File: config.mk
export PLATFORM = ihp-sg13g2
export DESIGN_NAME = mc_control_unit
export DESIGN_NICKNAME = d
export VERILOG_FILES = /design/src/rtl/mc_control_unit.sv
export SDC_FILE = /design/constraint.sdc
export NUM_CORES = 1
export LEC_CHECK = 0
export BUFFER_PORTS_ARGS = -buffer_cell sg13g2_buf_2
export CAP_MARGIN = 20
export CELL_PAD_IN_SITES_DETAIL_PLACEMENT = 2
export CELL_PAD_IN_SITES_GLOBAL_PLACEMENT = 2
export CORE_MARGIN = 18
export CORE_UTILIZATION = 26
export CTS_CLUSTER_DIAMETER = 200
export DETAILED_ROUTE_END_ITERATION = 10
export MAX_ROUTING_LAYER = Metal4
export PLACE_DENSITY = 0.87
export SLEW_MARGIN = 40
export SYNTH_ARGS = -nofsm -noshare
export SYNTH_HDL_FRONTEND = slang
export SYNTH_SLANG_ARGS = --single-unit
File: constraint.sdc
create_clock -name clk -period 1.4 [get_ports clk]
set_input_delay 0.42 -clock clk [delete_from_list [all_inputs] [get_ports clk]]
set_output_delay 0.42 -clock clk [all_outputs]
set_load 0.01 [all_outputs]
File: src/rtl/mc_control_unit.sv
// Multi-cycle control unit: sequences each instruction through FETCH/DECODE/EXEC/MEM/WB,
// owns the {S,Z,C,O} flag register and resolves branches from the registered flags.
//
// state    | meaning
// ---------+-----------------------------------------------------------
// S_FETCH  | wait for imem_ready, load IR and advance PC
// S_DECODE | legality check; illegal encodings divert to S_HALT
// S_EXEC   | drive ALU control, update flags, resolve branches
// S_MEM    | LM read in flight, hold until mem_ready
// S_WB     | first (or only) register write
// S_WB2    | second XCHG write, kept in its own cycle
// S_HALT   | absorbing after an illegal decode, only reset exits
module mc_control_unit #(
   parameter int FUNCT_W  = 9,
   parameter int ALUCTL_W = 5,
   parameter int FLAG_W   = 4
) (
   input  logic                clk,
   input  logic                reset,
   input  logic                op,
   input  logic [FUNCT_W-1:0]  funct,
   input  logic                imem_ready,
   input  logic                mem_ready,
   input  logic [FLAG_W-1:0]   alu_flags,
   output logic                ir_write,
   output logic                pc_write,
   output logic                pc_src,
   output logic                alu_src,
   output logic [ALUCTL_W-1:0] alu_control,
   output logic                imm_src,
   output logic                mem_read,
   output logic                reg_write,
   output logic                reg_write_sel,
   output logic                wb_src,
   output logic [FLAG_W-1:0]   flags_q,
   output logic                illegal,
   output logic                busy
);

   typedef enum logic [2:0] {
      S_FETCH, S_DECODE, S_EXEC, S_MEM, S_WB, S_WB2, S_HALT
   } state_t;

   state_t              r_state;
   state_t              w_next;
   logic [FLAG_W-1:0]   r_flags;
   logic                r_illegal;

   logic [4:0] w_code;
   logic [3:0] w_sub;
   logic       w_is_lm;
   logic       w_is_li;
   logic       w_is_br;
   logic       w_is_xchg;
   logic       w_is_nowb;
   logic       w_illegal;
   logic       w_flag_upd;
   logic       w_taken;

   assign w_code = funct[4:0];
   assign w_sub  = funct[FUNCT_W-1:FUNCT_W-4];

   // Op=1 subtypes: 0 JE, 1 JB, 2 JA, 3 JL, 4 JG, 5 JMP, 6 LI, 7 LM
   assign w_is_lm    = op && (w_sub == 4'd7);
   assign w_is_li    = op && (w_sub == 4'd6);
   assign w_is_br    = op && (w_sub < 4'd6);
   assign w_is_xchg  = !op && (w_code == 5'd7);
   // NOP=0, ShowR=18, ShowRSeg=19, CMP=20 finish in EXEC with no write-back
   assign w_is_nowb  = !op && ((w_code == 5'd0) || (w_code == 5'd18) ||
                               (w_code == 5'd19) || (w_code == 5'd20));
   assign w_illegal  = op ? w_sub[3] : ((w_code == 5'd17) || (w_code > 5'd20));
   assign w_flag_upd = !op && (((w_code >= 5'd1) && (w_code <= 5'd5)) ||
                               ((w_code >= 5'd9) && (w_code <= 5'd16)) ||
                               (w_code == 5'd20));

   always_comb begin
      w_taken = 1'b0;
      case (w_sub[2:0])
         3'd0:    w_taken = r_flags[2];
         3'd1:    w_taken = r_flags[1];
         3'd2:    w_taken = !r_flags[1] && !r_flags[2];
         3'd3:    w_taken = r_flags[3] ^ r_flags[0];
         3'd4:    w_taken = !r_flags[2] && !(r_flags[3] ^ r_flags[0]);
         3'd5:    w_taken = 1'b1;
         default: w_taken = 1'b0;
      endcase
   end

   always_ff @(posedge clk or posedge reset) begin
      if (reset) begin
         r_state   <= S_FETCH;
         r_flags   <= '0;
         r_illegal <= 1'b0;
      end else begin
         r_state <= w_next;
         if (r_state == S_EXEC && w_flag_upd)
            r_flags <= alu_flags;
         if (r_state == S_DECODE && w_illegal)
            r_illegal <= 1'b1;
      end
   end

   always_comb begin
      w_next = r_state;
      case (r_state)
         S_FETCH:  w_next = imem_ready ? S_DECODE : S_FETCH;
         S_DECODE: w_next = w_illegal ? S_HALT : S_EXEC;
         S_EXEC: begin
            if (w_is_lm)
               w_next = S_MEM;
            else if (w_is_br || w_is_nowb)
               w_next = S_FETCH;
            else
               w_next = S_WB;
         end
         S_MEM:    w_next = mem_ready ? S_WB : S_MEM;
         S_WB:     w_next = w_is_xchg ? S_WB2 : S_FETCH;
         S_WB2:    w_next = S_FETCH;
         S_HALT:   w_next = S_HALT;
         default:  w_next = S_FETCH;
      endcase
   end

   always_comb begin
      ir_write      = 1'b0;
      pc_write      = 1'b0;
      pc_src        = 1'b0;
      alu_src       = 1'b0;
      alu_control   = '0;
      imm_src       = 1'b0;
      mem_read      = 1'b0;
      reg_write     = 1'b0;
      reg_write_sel = 1'b0;
      wb_src        = 1'b0;
      case (r_state)
         S_FETCH: begin
            if (imem_ready) begin
               ir_write = 1'b1;
               pc_write = 1'b1;
            end
         end
         S_EXEC: begin
            if (!op)
               alu_control = ALUCTL_W'(w_code);
            else if (w_is_lm)
               alu_control = ALUCTL_W'(22);
            else if (w_is_li)
               alu_control = ALUCTL_W'(21);
            else
               alu_control = ALUCTL_W'(1);
            alu_src = (!op && w_code[3]) || w_is_li;
            imm_src = w_is_li || w_is_br;
            if (w_is_br && w_taken) begin
               pc_write = 1'b1;
               pc_src   = 1'b1;
            end
         end
         S_MEM: mem_read = 1'b1;
         S_WB: begin
            reg_write = 1'b1;
            wb_src    = w_is_lm;
         end
         S_WB2: begin
            reg_write     = 1'b1;
            reg_write_sel = 1'b1;
         end
         default: ;
      endcase
   end

   assign flags_q = r_flags;
   assign illegal = r_illegal;
   assign busy    = (r_state != S_FETCH);

endmodule

==> out/results.ini, run 1 <==
[global_routing]
grt-ovfl-total = 0
grt_pass1_wl_um = 6110
grt_antenna_before_repair = 0
grt_pass1_vias = 905
grt_use_total = 0.0701
grt_max_degree = 9

[placement]
dp.cells = 143
port_buffers = 37
placed_cell_area_mm2 = 0.00165
dp_hpwl_um = 3160
finalWeightedCongestion = 0.596

[synthesis]
synth_top_area_frac = 0.321
netlist_instances = 93
yosys_register_bits = 8
synthTopCellsByCount = a21oi_1, dfrbpq_1, nand2b_1, nor2b_1, nor3_1
ys_seq_area_frac = 0.321
syn_avg_cell_area_um2 = 13.1
ys_types = 24
synth_area_leader_cell = dfrbpq_1
synthFlopType = dfrbpq_1
syn_nets = 111
synth.most_common_cell = a21oi_1
netlist_area_mm2 = 0.00122
synth_area_leaders = dfrbpq_1, mux2_1, a21oi_1
ys_warn_count = 1

[outcome]
failed_checks = negative setup slack
outcome = complete, but fails checks

[clocking]
cts_hold_buf = 0
h-tree-depth = 1
path_clk_slew_ns = 0.05
cts_max_path_buffers = 2
clockRootBuffer = buf_2
numCtsBuffers = 3
cts_sinks = 8
tritoncts = done
clock_latency_ns = 0.15

[layout]
design_area_mm2 = 0.00189
diodes = 0
drive_gt1_frac = 0.417
area.growth.synth_to_final_pct = 54.5
final_cells = 151
nets = 171

[critical_path]
critPathKind = input pin to output pin
critPathCaptureType = output pin
cp_max_fo = 4
critPathRequiredTime_ns = 0.98
cp.arrival_ns = 1.01
start_kind = input pin
reg2reg_depth = 8

[routing]
vias_per_cell = 5.56
detail_route.wl_per_cell_um = 25.8
first_iter_violations = 44
drt_wl_total_um = 3890
route.metal3.wl_um = 1590
routed-via-count = 839
drc_errors = 0
firstDrtPassIters = 4
drtAntennaViolNets = 0
dr_wl_metal4_um = 50
wl_metal2_um = 2260

[floorplanning]
dieArea_mm2 = 0.0109
core_area_mm2 = 0.00438
num_tap_cells = 0
start_util = 0.279
die_y_um = 105
ios = 38
die_x_um = 105
num_rows = 17

[pwr]
intPower_uw = 751
p_leak_nw = 160
irDropWorstVdd_mv = 1.34
p_total_mw = 1.11
switching_share = 0.323
p_sw_uw = 358
powerDensity_mw_per_mm2 = 588
power.share.combinational = 0.432
pwr-share-clk = 0.081
p_seq_frac = 0.487

[sta]
fin_crit_sh = 1.02
worst_slack_ns = -0.0329
period_minus_slack_ns = 1.43
setup_viol = 4
clock_skew_ns = 0.0104
rsz0062_at_grt = true
drv_fanout = 0
relSlewSlack = 0.909
worst_pin_slew_ns = 0.228
slew_violations = 0
hold_viol_final = 0
fmax_mhz = 698

[worst_hold_path]
min_path_cells = 1
hp-class = flip-flop to flip-flop

[run]
drv_cap = 0

[sequential cells by signal, summed over array words and instances (netlist names)]
signal,cells
flags_q,4
r_state,3
illegal,1
[worst max-delay path, stage by stage]
cell,delay [ns]
buf_16,0.05
mux2_1,0.16
nor3_2,0.09
nor3_2,0.05
and3_1,0.08
nand2b_1,0.08
buf_2,0.09
[what timing repair did]
action	4_1_cts	5_1_grt
hold endpoints to repair	0	0
endpoints found under the setup margin	8	14
setup buffers	4	3
resized for setup	15	10
pin swaps	6	8
[power by group through the flow]
stage | Combinational, mW | Sequential (mW) | Clock (mW)
final | 0.479 | 0.540 | 0.0901
after global routing | 0.530 | 0.555 | 0.0997
after CTS | 0.467 | 0.529 | 0.0903
after detailed placement | 0.437 | 0.530 | 0
after global placement | 0.424 | 0.525 | 0
after floorplan | 0.234 | 0.519 | 0
[final timing paths]
check                                startpoint                     end  slack (ns)
max in group asynchronous                 reset  flags_q[2]$_DFFE_PP0P_        0.71
hold / removal              illegal$_DFFE_PP0P_     illegal$_DFFE_PP0P_        0.32
hold reg to reg             illegal$_DFFE_PP0P_     illegal$_DFFE_PP0P_        0.32
setup reg to reg           r_state[0]$_DFF_PP0_  flags_q[2]$_DFFE_PP0P_        0.16
min in group asynchronous                 reset    r_state[0]$_DFF_PP0_        0.65
setup / recovery                       funct[5]                pc_write       -0.03
[stage by stage]
stage                      util  hold WS [ns]  worst slack [ns]  setup TNS [ns]
after floorplan               -         0.318            0.0789               0
after global placement    0.377         0.309           -0.0829          -0.234
after detailed placement  0.377         0.311           -0.0980          -0.386
after CTS                 0.422         0.329           -0.0765          -0.293
after global routing      0.431         0.354           -0.0916          -0.380
final                     0.431         0.324           -0.0329         -0.0930
[logic make-up after synthesis]
kind of cell / synth area share
compound gates: 0.111
simple gates: 0.415
mux: 0.0892
xor+xnor: 0.0238
buf+inv: 0.0401
flops: 0.321
[placed cells by master (no fill, tap or decap), types with 2 or more instances in the layout]
cell type / count
dfrbpq_1: 3
a21oi_1: 6
buf_16: 2
nand2b_1: 7
nor3_2: 5
a21oi_2: 3
nand4_1: 3
o21ai_1: 6
nand2_2: 2
nor3_1: 3
nor2_2: 2
or2_1: 2
nand2_1: 4
dfrbpq_2: 5
buf_2: 40
buf_1: 16
nand3_1: 4
and3_1: 3
and2_1: 3
mux2_1: 6
nor2_1: 4
nor2b_1: 7
inv_1: 6
[area by class of cell]
type / instances / area [um^2]
fillers: 331 / 2490
multi-input cells: 77 / 846
repair buffers: 57 / 581
flip-flops and latches: 8 / 401
inverters: 6 / 32.7
clock buffers: 3 / 27.2
[metal layers]
layer   track usage  vias up  part of all wire
Metal4            0        0             0.013
Metal1            -      443                 -
Metal5            -        -                 0
Metal2        0.140      386              0.58
Metal3       0.0704       10              0.41
Power figures use the tool's default switching activity.
==> inputs of run 2 (changes only) <==
Settings changed: ABC_AREA set to 1, PLACE_DENSITY 0.87 to 0.89.
==> out/results.ini, run 2 <==
[synthesis]
netlist_instances = 125
netlist_area_mm2 = 0.00134
ys_types = 21
synth_top_area_frac = 0.293
synth_mux_area_frac = 0
synthFlopType = dfrbpq_1
synthSimpleGateAreaFrac = 0.480
synth_comb_area_leader = simple AND/OR/NAND/NOR gates
synthTopCellsByCount = nand2_1, inv_1, nand3_1, nor2_1, a21oi_1
synth_area_leader_cell = dfrbpq_1
synth_compound_area_frac = 0.111
syn_avg_cell_area_um2 = 10.7
yosys_register_bits = 8
synth_xor_area_frac = 0.0109
synth.most_common_cell = nand2_1
syn_nets = 143
synth_area_leaders = dfrbpq_1, nand2_1, nand3_1
ys_seq_area_frac = 0.293
ys_warn_count = 1

[critical_path]
critPathKind = input pin to output pin
critPathRequiredTime_ns = 0.98
cp.arrival_ns = 1.10
critPathCaptureType = output pin
cp_max_fo = 3
start_kind = input pin

[placement]
dp_hpwl_um = 3910
finalWeightedCongestion = 0.659
dp.cells = 182
placed_cell_area_mm2 = 0.00182
port_buffers = 37

[routing]
detail_route.wl_per_cell_um = 25.2
routed-via-count = 1038
dr_wl_metal4_um = 79
route.metal3.wl_um = 1960
firstDrtPassIters = 4
drtAntennaViolNets = 0
first_iter_violations = 64
vias_per_cell = 5.32
wl_metal2_um = 2880
drt_wl_total_um = 4920
drc_errors = 0

[floorplanning]
dieArea_mm2 = 0.0116
num_tap_cells = 0
ios = 38
die_y_um = 108
num_rows = 18
die_x_um = 108
start_util = 0.276
core_area_mm2 = 0.00483

[layout]
final_common_cell = buf_2
diodes = 0
area.growth.synth_to_final_pct = 53.9
nets = 215
drive_gt1_frac = 0.323
design_area_mm2 = 0.00206
fillCellCount = 361
largest_register_ffs = 4
layout_common_cells = buf_2, nand2_1, buf_1, inv_1, nand3_1
final_cells = 195

[global_routing]
grt_pass1_vias = 1136
grt_use_total = 0.0856
grt_pass1_wl_um = 7680
grt_max_degree = 9
grt_antenna_before_repair = 0
grt-ovfl-total = 0

[pwr]
pwr-share-clk = 0.114
irDropWorstVdd_mv = 7.02
intPower_uw = 732
switching_share = 0.339
p_seq_frac = 0.437
p_sw_uw = 375
power.share.combinational = 0.450
p_leak_nw = 179
powerDensity_mw_per_mm2 = 538

[sta]
fmax_mhz = 658
drv_fanout = 0
slew_violations = 0
fin_crit_sh = 1.09
relSlewSlack = 0.907
hold_viol_final = 0
clock_skew_ns = 0.00125
rsz0062_at_grt = true
setup_viol = 9
worst_slack_ns = -0.121
period_minus_slack_ns = 1.52
worst_pin_slew_ns = 0.232

[clocking]
path_clk_slew_ns = 0.03
cts_sinks = 8
tritoncts = done
cts_max_path_buffers = 2
numCtsBuffers = 3
h-tree-depth = 1
clockRootBuffer = buf_4
clock_latency_ns = 0.16

[outcome]
outcome = complete, but fails checks
failed_checks = negative setup slack

[run]
drv_cap = 0

[worst_hold_path]
hp-class = flip-flop to flip-flop

[run 2: cell types whose count changed in the layout (fill, tap and decap cells not counted), sizes merged, moves of 6 or more]
| cell | change |
|---|---|
| buf | +10 |
| inv | +16 |
| mux2 | -6 |
| nand2 | +32 |
| nand2b | -6 |
| nand3 | +9 |
| nor2 | +7 |
| nor2b | -7 |
[run 2: power groups by stage]
stage | combinational (mW) | sequential [mW] | clock (mW)
after floorplan | 0.213 | 0.492 | 0
after global placement | 0.415 | 0.485 | 0
after detailed placement | 0.443 | 0.491 | 0
after CTS | 0.480 | 0.487 | 0.127
after global routing | 0.555 | 0.495 | 0.137
final | 0.498 | 0.483 | 0.126
[run 2: timing repair]
action,in CTS,in global routing
pin swaps,4,3
gates resized for setup,11,9
setup buffers,7,3
hold buffers,0,0
endpoints found under the setup margin,10,10
[run 2: worst max-delay path, stage by stage]
cell	delay, ns
buf_16	0.05
nand2_2	0.06
buf_2	0.08
nor3_2	0.11
buf_2	0.11
nand3_1	0.10
o21ai_1	0.06
buf_2	0.10
[run 2: final cells by class]
type                    instances  area (um^2)  area share
repair buffers                 67          640       0.312
multi-input cells              95          833       0.405
flip-flops and latches          8          396       0.192
clock buffers                   3         43.5      0.0212
inverters                      22          143      0.0697
[run 2: cell families after synthesis]
group,after synthesis
and+or+nand+nor,79
buffers and inverters,22
AOI/OAI and AO/OA,15
DFF,8
xor gates and xnor gates,1
[run 2: path summary, 6_finish.rpt]
path,to,cells past startpoint,slack (ns),start
setup / recovery,alu_src,8,-0.12,funct[6]
hold / removal,illegal$_DFFE_PP0P_,1,0.29,illegal$_DFFE_PP0P_
setup reg to reg,flags_q[0]$_DFFE_PP0P_,11,0.18,r_state[2]$_DFF_PP0_
hold reg to reg,illegal$_DFFE_PP0P_,1,0.29,illegal$_DFFE_PP0P_
max in group asynchronous,flags_q[3]$_DFFE_PP0P_,2,0.74,reset
min in group asynchronous,r_state[2]$_DFF_PP0_,2,0.64,reset
[run 2: per-layer routing]
metal | vias to the layer above | track usage | share of wire
Metal1 | 545 | - | -
Metal4 | 0 | 0 | 0.016
Metal2 | 479 | 0.165 | 0.59
Metal3 | 14 | 0.0905 | 0.40
Metal5 | - | - | 0
[run 2: metrics by stage]
stage	TNS (ns)	hold WS [ns]	power, mW	worst slack [ns]	utilization
2_1_floorplan	0	0.291	0.706	0.0735	-
3_3_place_gp	-0.684	0.284	0.899	-0.121	0.376
3_5_place_dp	-1.06	0.285	0.934	-0.183	0.376
4_1_cts	-0.662	0.295	1.09	-0.107	0.416
5_1_grt	-1.45	0.312	1.19	-0.190	0.425
6_report	-0.798	0.289	1.11	-0.121	0.425
==> inputs of run 3 (changes only) <==
Settings changed: CORE_UTILIZATION 26 to 27, PLACE_DENSITY 0.89 to 0.92.
Clock period 1.4 ns to 1.9 ns, I/O delays scaled along.
==> out/results.ini, run 3 (synthesized netlist as in run 2, its figures left out) <==
[layout]
drive_gt1_frac = 0.297
diodes = 0
final_cells = 172
largest_register_ffs = 4
nets = 192
area.growth.synth_to_final_pct = 33.8
fillCellCount = 374
utilization = 0.375
design_area_mm2 = 0.00179
layout_common_cells = buf_2, nand2_1, inv_1, nand3_1
final_common_cell = buf_2

[routing]
routed-via-count = 900
wl_metal2_um = 2460
route.metal3.wl_um = 1680
detail_route.wl_per_cell_um = 24.1
first_iter_violations = 53
drt_wl_total_um = 4150
dr_wl_metal4_um = 0
top_layer_used = Metal3
firstDrtPassIters = 4
drc_errors = 0
drtAntennaViolNets = 0
vias_per_cell = 5.23

[sta]
setup_viol = 0
fin_crit_sh = 0.963
worst_pin_slew_ns = 0.228
slew_violations = 0
whs_ns = 0.292
clock_skew_ns = 0.000695
hold_viol_final = 0
rsz0062_at_grt = false
period_minus_slack_ns = 1.83
fin_tns_setup_ns = 0
worst_slack_ns = 0.0699
fmax_mhz = 546
relSlewSlack = 0.909
drv_fanout = 0

[pwr]
p_leak_nw = 185
powerDensity_mw_per_mm2 = 429
p_total_uw = 767
irDropWorstVdd_mv = 3.33

[global_routing]
grt_use_total = 0.0736
grt_pass1_wl_um = 6520
grt_max_degree = 9
grt_pass1_vias = 1006
grt_antenna_before_repair = 0
grt-ovfl-total = 0

[floorplanning]
die_x_um = 106
num_rows = 18
core_area_mm2 = 0.00477
num_tap_cells = 0
dieArea_mm2 = 0.0113
ios = 38
start_util = 0.280
die_y_um = 106

[clocking]
clockRootBuffer = buf_4
numCtsBuffers = 3
clock_latency_ns = 0.16
cts_sinks = 8
h-tree-depth = 1
tritoncts = done
path_clk_slew_ns = 0.03
cts_max_path_buffers = 2

[placement]
finalWeightedCongestion = 0.626
placed_cell_area_mm2 = 0.00169
dp.cells = 165
port_buffers = 37
pre_cts_slack_ns = 0.0312
dp_hpwl_um = 3670

[critical_path]
cp_max_fo = 3
cp-startpoint = funct[6]
crit_chain = buf_2 -> nand2_2 -> nor3_1 -> nand2_2 -> nor2_2 -> a21o_1 -> buf_2
critPathKind = input pin to output pin
reg2reg_from = r_state[0]$_DFF_PP0_
cp.arrival_ns = 1.26
critPathCaptureType = output pin
start_kind = input pin
slowest_stage = nor3_1
critPathRequiredTime_ns = 1.33
crit_path_max_incr_delay_ns = 0.20

[run]
drv_cap = 0

[worst_hold_path]
hp-class = flip-flop to flip-flop
holdCritStartpoint = illegal$_DFFE_PP0P_

[outcome]
outcome = finished, final reports clean

run 3: changes by cell type in the layout (fill, tap and decap cells not counted), moves of 2 or more:
cell	previous run	this run
inv_1	17	19
dfrbpq_1	6	8
inv_2	3	1
buf_1	24	6
dfrbpq_2	2	0
buf_8	2	0
run 3: final timing paths:
kind,to,slack [ns],cells past startpoint
worst max-delay path,alu_control[1],0.07,7
worst min-delay path,illegal$_DFFE_PP0P_,0.29,1
worst max register to register,flags_q[0]$_DFFE_PP0P_,0.94,7
worst min register to register,illegal$_DFFE_PP0P_,0.29,1
max in group asynchronous,flags_q[2]$_DFFE_PP0P_,1.10,2
min in group asynchronous,r_state[0]$_DFF_PP0_,0.78,2
run 3: final cells by class:
cell class,instances,area [um^2],share of cell area
multi-input cells,95,818,0.458
repair buffers,44,394,0.220
flip-flops and latches,8,392,0.219
inverters,22,140,0.0782
clock buffers,3,43.5,0.0244
run 3: repair_timing:
action                     CTS  global route
gates resized for setup      0             4
setup endpoints to repair    0             5
setup buffers                0             4
hold buffers                 0             0
run 3: layer usage:
layer | track usage | up-vias
Metal2 | 0.141 | 395
Metal3 | 0.0785 | 0
Metal1 | - | 505
Metal5 | - | -
Metal4 | 0 | 0
run 3: worst max-delay path: cells and delay by family:
kind	cells	cell delay, ns
AOI/OAI and AO/OA	1	0.08
buffers and inverters	2	0.15
and+or+nand+nor	4	0.45
run 3: where the power goes:
part	switching, mW	internal (mW)
Combinational	0.177	0.136
Clock	0.0350	0.0576
Sequential	0.0460	0.316
Total	0.258	0.509
